--- src/rtl/input_debouncer.sv ---
// rtl/input_debouncer.sv - synchronizer plus stability-counter debouncer with edge strobes
//
// Purpose: turns a raw asynchronous level into a clean synchronous bit. A
// SYNC_STAGES-deep flop chain removes metastability. A new level must then be
// seen on DEBOUNCE_CYCLES consecutive evaluations before it is accepted.
//
// Ports:
//   clk         rising-edge clock
//   rst_l       asynchronous active-low reset
//   din_raw     raw, unsynchronized input level
//   d           debounced, synchronized level
//   rise_pulse  one-cycle strobe, asserted in the cycle d first shows 1
//   fall_pulse  one-cycle strobe, asserted in the cycle d first shows 0
//   busy        a candidate level change is being qualified
module input_debouncer #(
    parameter int   SYNC_STAGES     = 2,
    parameter int   DEBOUNCE_CYCLES = 4,
    parameter logic RESET_VAL       = 1'b0
) (
    input  logic clk,
    input  logic rst_l,
    input  logic din_raw,
    output logic d,
    output logic rise_pulse,
    output logic fall_pulse,
    output logic busy
);

    localparam int CNT_W = $clog2(DEBOUNCE_CYCLES + 1);
    localparam logic [CNT_W-1:0] CNT_LAST = CNT_W'(DEBOUNCE_CYCLES - 1);
    localparam logic [CNT_W-1:0] CNT_ONE  = CNT_W'(1);

    typedef enum logic {
        STABLE  = 1'b0,
        PENDING = 1'b1
    } state_t;

    logic [SYNC_STAGES-1:0] sync_q;
    logic                   s;
    state_t                 state, state_n;
    logic [CNT_W-1:0]       cnt, cnt_n;
    logic                   d_q, d_n;
    logic                   rise_q, rise_n;
    logic                   fall_q, fall_n;
    logic                   busy_q;

    assign s = sync_q[SYNC_STAGES-1];

    always_ff @(posedge clk or negedge rst_l) begin
        if (!rst_l) begin
            sync_q <= {SYNC_STAGES{RESET_VAL}};
            state  <= STABLE;
            cnt    <= '0;
            d_q    <= RESET_VAL;
            rise_q <= 1'b0;
            fall_q <= 1'b0;
            busy_q <= 1'b0;
        end else begin
            sync_q <= {sync_q[SYNC_STAGES-2:0], din_raw};
            state  <= state_n;
            cnt    <= cnt_n;
            d_q    <= d_n;
            rise_q <= rise_n;
            fall_q <= fall_n;
            busy_q <= (state_n == PENDING);
        end
    end

    always_comb begin
        state_n = state;
        cnt_n   = cnt;
        d_n     = d_q;
        rise_n  = 1'b0;
        fall_n  = 1'b0;
        case (state)
            STABLE: begin
                cnt_n = '0;
                if (s != d_q) begin
                    // A one-cycle qualification window accepts the new level
                    // on the very first evaluation, so PENDING is never entered.
                    if (DEBOUNCE_CYCLES == 1) begin
                        d_n    = s;
                        rise_n = s;
                        fall_n = !s;
                    end else begin
                        state_n = PENDING;
                        cnt_n   = CNT_ONE;
                    end
                end
            end
            PENDING: begin
                if (s == d_q) begin
                    // Level fell back before qualifying: treat as a glitch.
                    state_n = STABLE;
                    cnt_n   = '0;
                end else if (cnt == CNT_LAST) begin
                    state_n = STABLE;
                    cnt_n   = '0;
                    d_n     = s;
                    rise_n  = s;
                    fall_n  = !s;
                end else begin
                    cnt_n = cnt + CNT_ONE;
                end
            end
            default: begin
                state_n = STABLE;
                cnt_n   = '0;
            end
        endcase
    end

    assign d          = d_q;
    assign rise_pulse = rise_q;
    assign fall_pulse = fall_q;
    assign busy       = busy_q;

endmodule

--- config.mk ---
export PLATFORM = ihp-sg13g2
export DESIGN_NAME = input_debouncer
export DESIGN_NICKNAME = d
export VERILOG_FILES = /design/src/rtl/input_debouncer.sv
export SDC_FILE = /design/constraint.sdc
export NUM_CORES = 1
export LEC_CHECK = 0
export ABC_AREA = 1
export BUFFER_PORTS_ARGS = -buffer_cell sg13g2_buf_2
export CAP_MARGIN = 0
export CORE_AREA = 18 18 81 84
export DETAILED_ROUTE_END_ITERATION = 10
export DIE_AREA = 0 0 99 102
export PLACE_DENSITY_LB_ADDON = 0.15
export SETUP_SLACK_MARGIN = 0.4
export SLEW_MARGIN = 30
export SYNTH_ARGS = -nofsm -noshare
export SYNTH_HDL_FRONTEND = slang
export SYNTH_SLANG_ARGS = --single-unit
--- constraint.sdc ---
create_clock -name clk -period 0.8 [get_ports clk]
set_input_delay 0 -clock clk [delete_from_list [all_inputs] [get_ports clk]]
set_output_delay 0 -clock clk [all_outputs]
set_load 0.02 [all_outputs]
**After elaboration in Yosys (flattened, before gate mapping)**

Index checks and enable logic that the tools add are counted.

- $add $sub $neg: 1
- Eq/ne operators: 3
- Muxes and demuxes: 14
- Bitwise logic cells: 2
- Reduce and logical (&&, ||, !) cells: 2

Operators by type and width:

| cell | count |
|---|---|
| $mux 1 | 10 |
| $mux 3 | 2 |
| $pmux 3 s2 | 1 |
| $add 3x1->3 const B | 1 |
| $eq 3x2->1 const B | 1 |
| $reduce_and 3->1 | 1 |
| $not 1->1 | 2 |
| $pmux 1 s2 | 1 |
| $eq 1x1->1 | 1 |
| $logic_not 1->1 | 1 |
| $ne 1x1->1 | 1 |

- Register bits after elaboration: 9
- Input port bits: 3

**Longest topological paths before layout**

- Word-level depth: 4
- Gate-level depth with buffers: 5

**Least setup slack after synthesis**

OpenSTA, ideal clock, no wires.

- Path type: register -> register
- Start: reg busy (netlist name)
- End: reg d_q, in the netlist d
- Setup time: 120 ps
- Data arrival time: 504 ps
- Setup slack: 176 ps
- Stages on the path, launching flop included: 6
- Period minus slack after synthesis: 624 ps
- Path through: dfrbpq_1 -> inv_1 -> nor2_2 -> nand2_2 -> nand2_1 -> nand2_1

RTL lines:

| what | line | text |
|---|---|---|
| to (signal assigned) | 62 | `d_q <= d_n;` |
| to (decl) | 42 | `logic d_q, d_n;` |

**Worst setup path in the final report**

- Start: reg d_q, in the netlist d
- End: reg cnt[2]

- Cells in the longest elaborated chain, start to end: 3

RTL lines:

| what | line | text |
|---|---|---|
| $eq 1x1->1 | 92 | `if (s == d_q) begin` |
| $mux 3 | 92 |  |
| $pmux 3 s2 | 75 | `case (state)` |
| via cnt_n[2] | 41 | `logic [CNT_W-1:0] cnt, cnt_n;` |
| to (signal assigned) | 61 | `cnt <= cnt_n;` |
| to (decl) | 41 |  |

The timed path passes the listed nets, and every way through them passes these cells.
A chain may end at the register's enable or synchronous reset.

==> impl_metrics.yaml <==
logic_synthesis:
  ys_seq_area_share_pct: 69.4
  syn_inst: 31
  yosys_warnings: 1
  synth_nets: 34
  yosysTopAreaCell: "dfrbpq_1"
  synth_area_leaders: "dfrbpq_1 (69%), nand2_1 (5.7%), nor3_2 (5.1%)"
  avgSynthCellArea_um2: 20.5
  ys_ff_latch: 9
  synth_top_area_share_pct: 69.4
  yosysUniqueCellTypes: 11
  netlist_area_um2: 635
clock_tree:
  clkSinkCount: 9
  path_clk_slew_ns: 0.06
  cts.path.max_buffers: 2
  cts_tree: "built"
  numCtsBuffers: 3
  insertion_delay_ns: 0.15
  htree_levels: 1
  cts-root-buf: "buf_2"
setup_path:
  worstPathMaxFanout: 4
  r2r_end: "cnt[2]"
  cpPeakStageDelay_ns: 0.21
  critPathRequiredTime_ns: 0.83
  start_kind: "register"
  r2r_cells: 2
  ff2ff_setup_slack_ns: 0.20
  cp-startpoint: "d"
  cp_cell_sequence: "xnor2_1 -> nor3_2"
  regToRegStartpoint: "d"
  cp-end-kind: "register"
  crit_end: "cnt[2]"
  arrival_ns: 0.62
  cpLargestDelayFamily: "flip-flops"
  path_class: "reg2reg"
  slowest_stage: "dfrbpq_2"
  crit_cells: 2
  crit_buf_inv: 0
timing:
  setup_violations: 0
  drv_fanout: 0
  worstMarginPinSlew_ns: 0.184
  rsz0062_at_grt: "true"
  layout_setup_ws_ns: 0.205
  maxSlewHeadroom_pct: 92.7
  hold_viol: 0
  final_max_slew_viol_count: 0
  period_needed_ns: 0.595
  fmax_ghz: 1.68
  fin_setup_tns_ns: 0
  min_period_over_period_pct: 74.4
  finClkSkew_ns: 0.00127
die:
  dieArea_mm2: 0.0101
  dieWidth_um: 99
  rows: 17
  die_h_um: 102
  core_area_mm2: 0.00401
  num_tap_cells: 0
  start_util_pct: 15.8
  ios: 7
finish:
  postLayoutCellArea_um2: 887
  fillers: 287
  antenna_cells: 0
  nNetsFinal: 53
  syn_to_final_growth_pct: 39.7
  instances_no_fill: 49
  drive_gt1_share_pct: 57.1
placement:
  place_congestion: 0.460
  place_area_um2: 704
  io_buffers: 6
  dp_hpwl_um: 703
  place_inst: 38
  pre_cts_ws_ns: 0.200
global_route:
  grt_pass1_wl_mm: 1.58
  grt_max_degree: 9
  overflow: 0
  grt_pass1_vias: 260
  antenna_found_initial: 0
  grt_usage_pct: 1.54
power:
  leakage_nw: 200
  irDropWorstVdd_mv: 4.33
  power.density_mw_per_mm2: 1550
route:
  vias: 255
  drc: 0
  ant_nets: 0
  wl_um: 963
  wl_per_cell_um: 19.7
  via_per_inst: 5.20
  drtIter0Drc: 10
  dr.pass1.iters: 2
status:
  status: "complete, no violations"
worst_hold_path:
  hp-class: "in2async"
job:
  maxCapViolCount: 0
[worst min path at each step]
stage / from / to / slack [ns]
floorplan: din_raw / sync_q[0] / 0.03
global placement: din_raw / sync_q[0] / 0.09
detailed placement: din_raw / sync_q[0] / 0.09
CTS: rst_l / sync_q[0] / 0.001
global route: rst_l / d / 0.17
finish: rst_l / d / 0.17
[cells in the mapped netlist (all sizes together)]
master  n
inv     5
dfrbpq  9
nor3    4
a21oi   1
nand2   7
nor2    4
xnor2   1
[logic make-up (layout without fill, tap and decap cells)]
logic type | count (synthesis) | count (layout) | share of synthesized area (%)
AND/OR/NAND/NOR | 15 | 15 | 22.3
flip-flops | 9 | 9 | 69.4
XOR/XNOR | 1 | 1 | 2.29
buffers and inverters | 5 | 23 | 4.57
AO/OA/AOI/OAI | 1 | 1 | 1.43
[power by group]
group | internal, mW | switching [mW]
Combinational | 0.220 | 0.172
Sequential | 0.758 | 0.0552
Clock | 0.0782 | 0.0944
Total | 1.06 | 0.321
[flip-flops by register name (all words and copies together), names as in the netlist]
name / count
busy: 1
cnt: 3
d: 1
fall_pulse: 1
rise_pulse: 1
sync_q: 2
[metrics by stage]
stage	total power [mW]	hold slack, ns	utilization [%]
finish	1.38	0.169	22.1
global placement	1.04	0.0914	17.6
CTS	1.34	0.00125	20.9
detailed placement	1.03	0.0911	17.6
global route	1.45	0.173	22.1
floorplan	0.951	0.0322	-
[layout make-up]
cell class,count,area (um^2),share of cell area [%]
clock buffers,3,27.2,3.07
clock inverters,1,5.44,0.613
inverters,5,32.7,3.68
multi-input cells,17,176,19.8
flip-flops and latches,9,452,50.9
repair buffers,14,194,21.9
[layer usage]
layer	GRT usage [%]	wire, um	up-vias
Metal2	3.24	502	116
Metal4	0	6	0
Metal1	-	-	137
Metal5	0	0	-
Metal3	2.94	455	2
[what timing repair did]
action / in CTS / in global routing
endpoints found under the hold margin: 1 / 1
setup buffers: 4 / 1
hold buffers: 1 / 1
pin swaps: 4 / 2
endpoints found under the setup margin: 11 / 11
gates resized for setup: 8 / 4
[layout by cell type, fill, tap and decap left out, types with 3 or more instances in the layout]
master / instances
buf_2: 8
inv_2: 3
buf_8: 4
nand2_1: 5
dfrbpq_2: 6
buf_1: 3
dfrbpq_1: 3
nor3_2: 3
inv_1: 3
(Power assumes the default switching activity.)
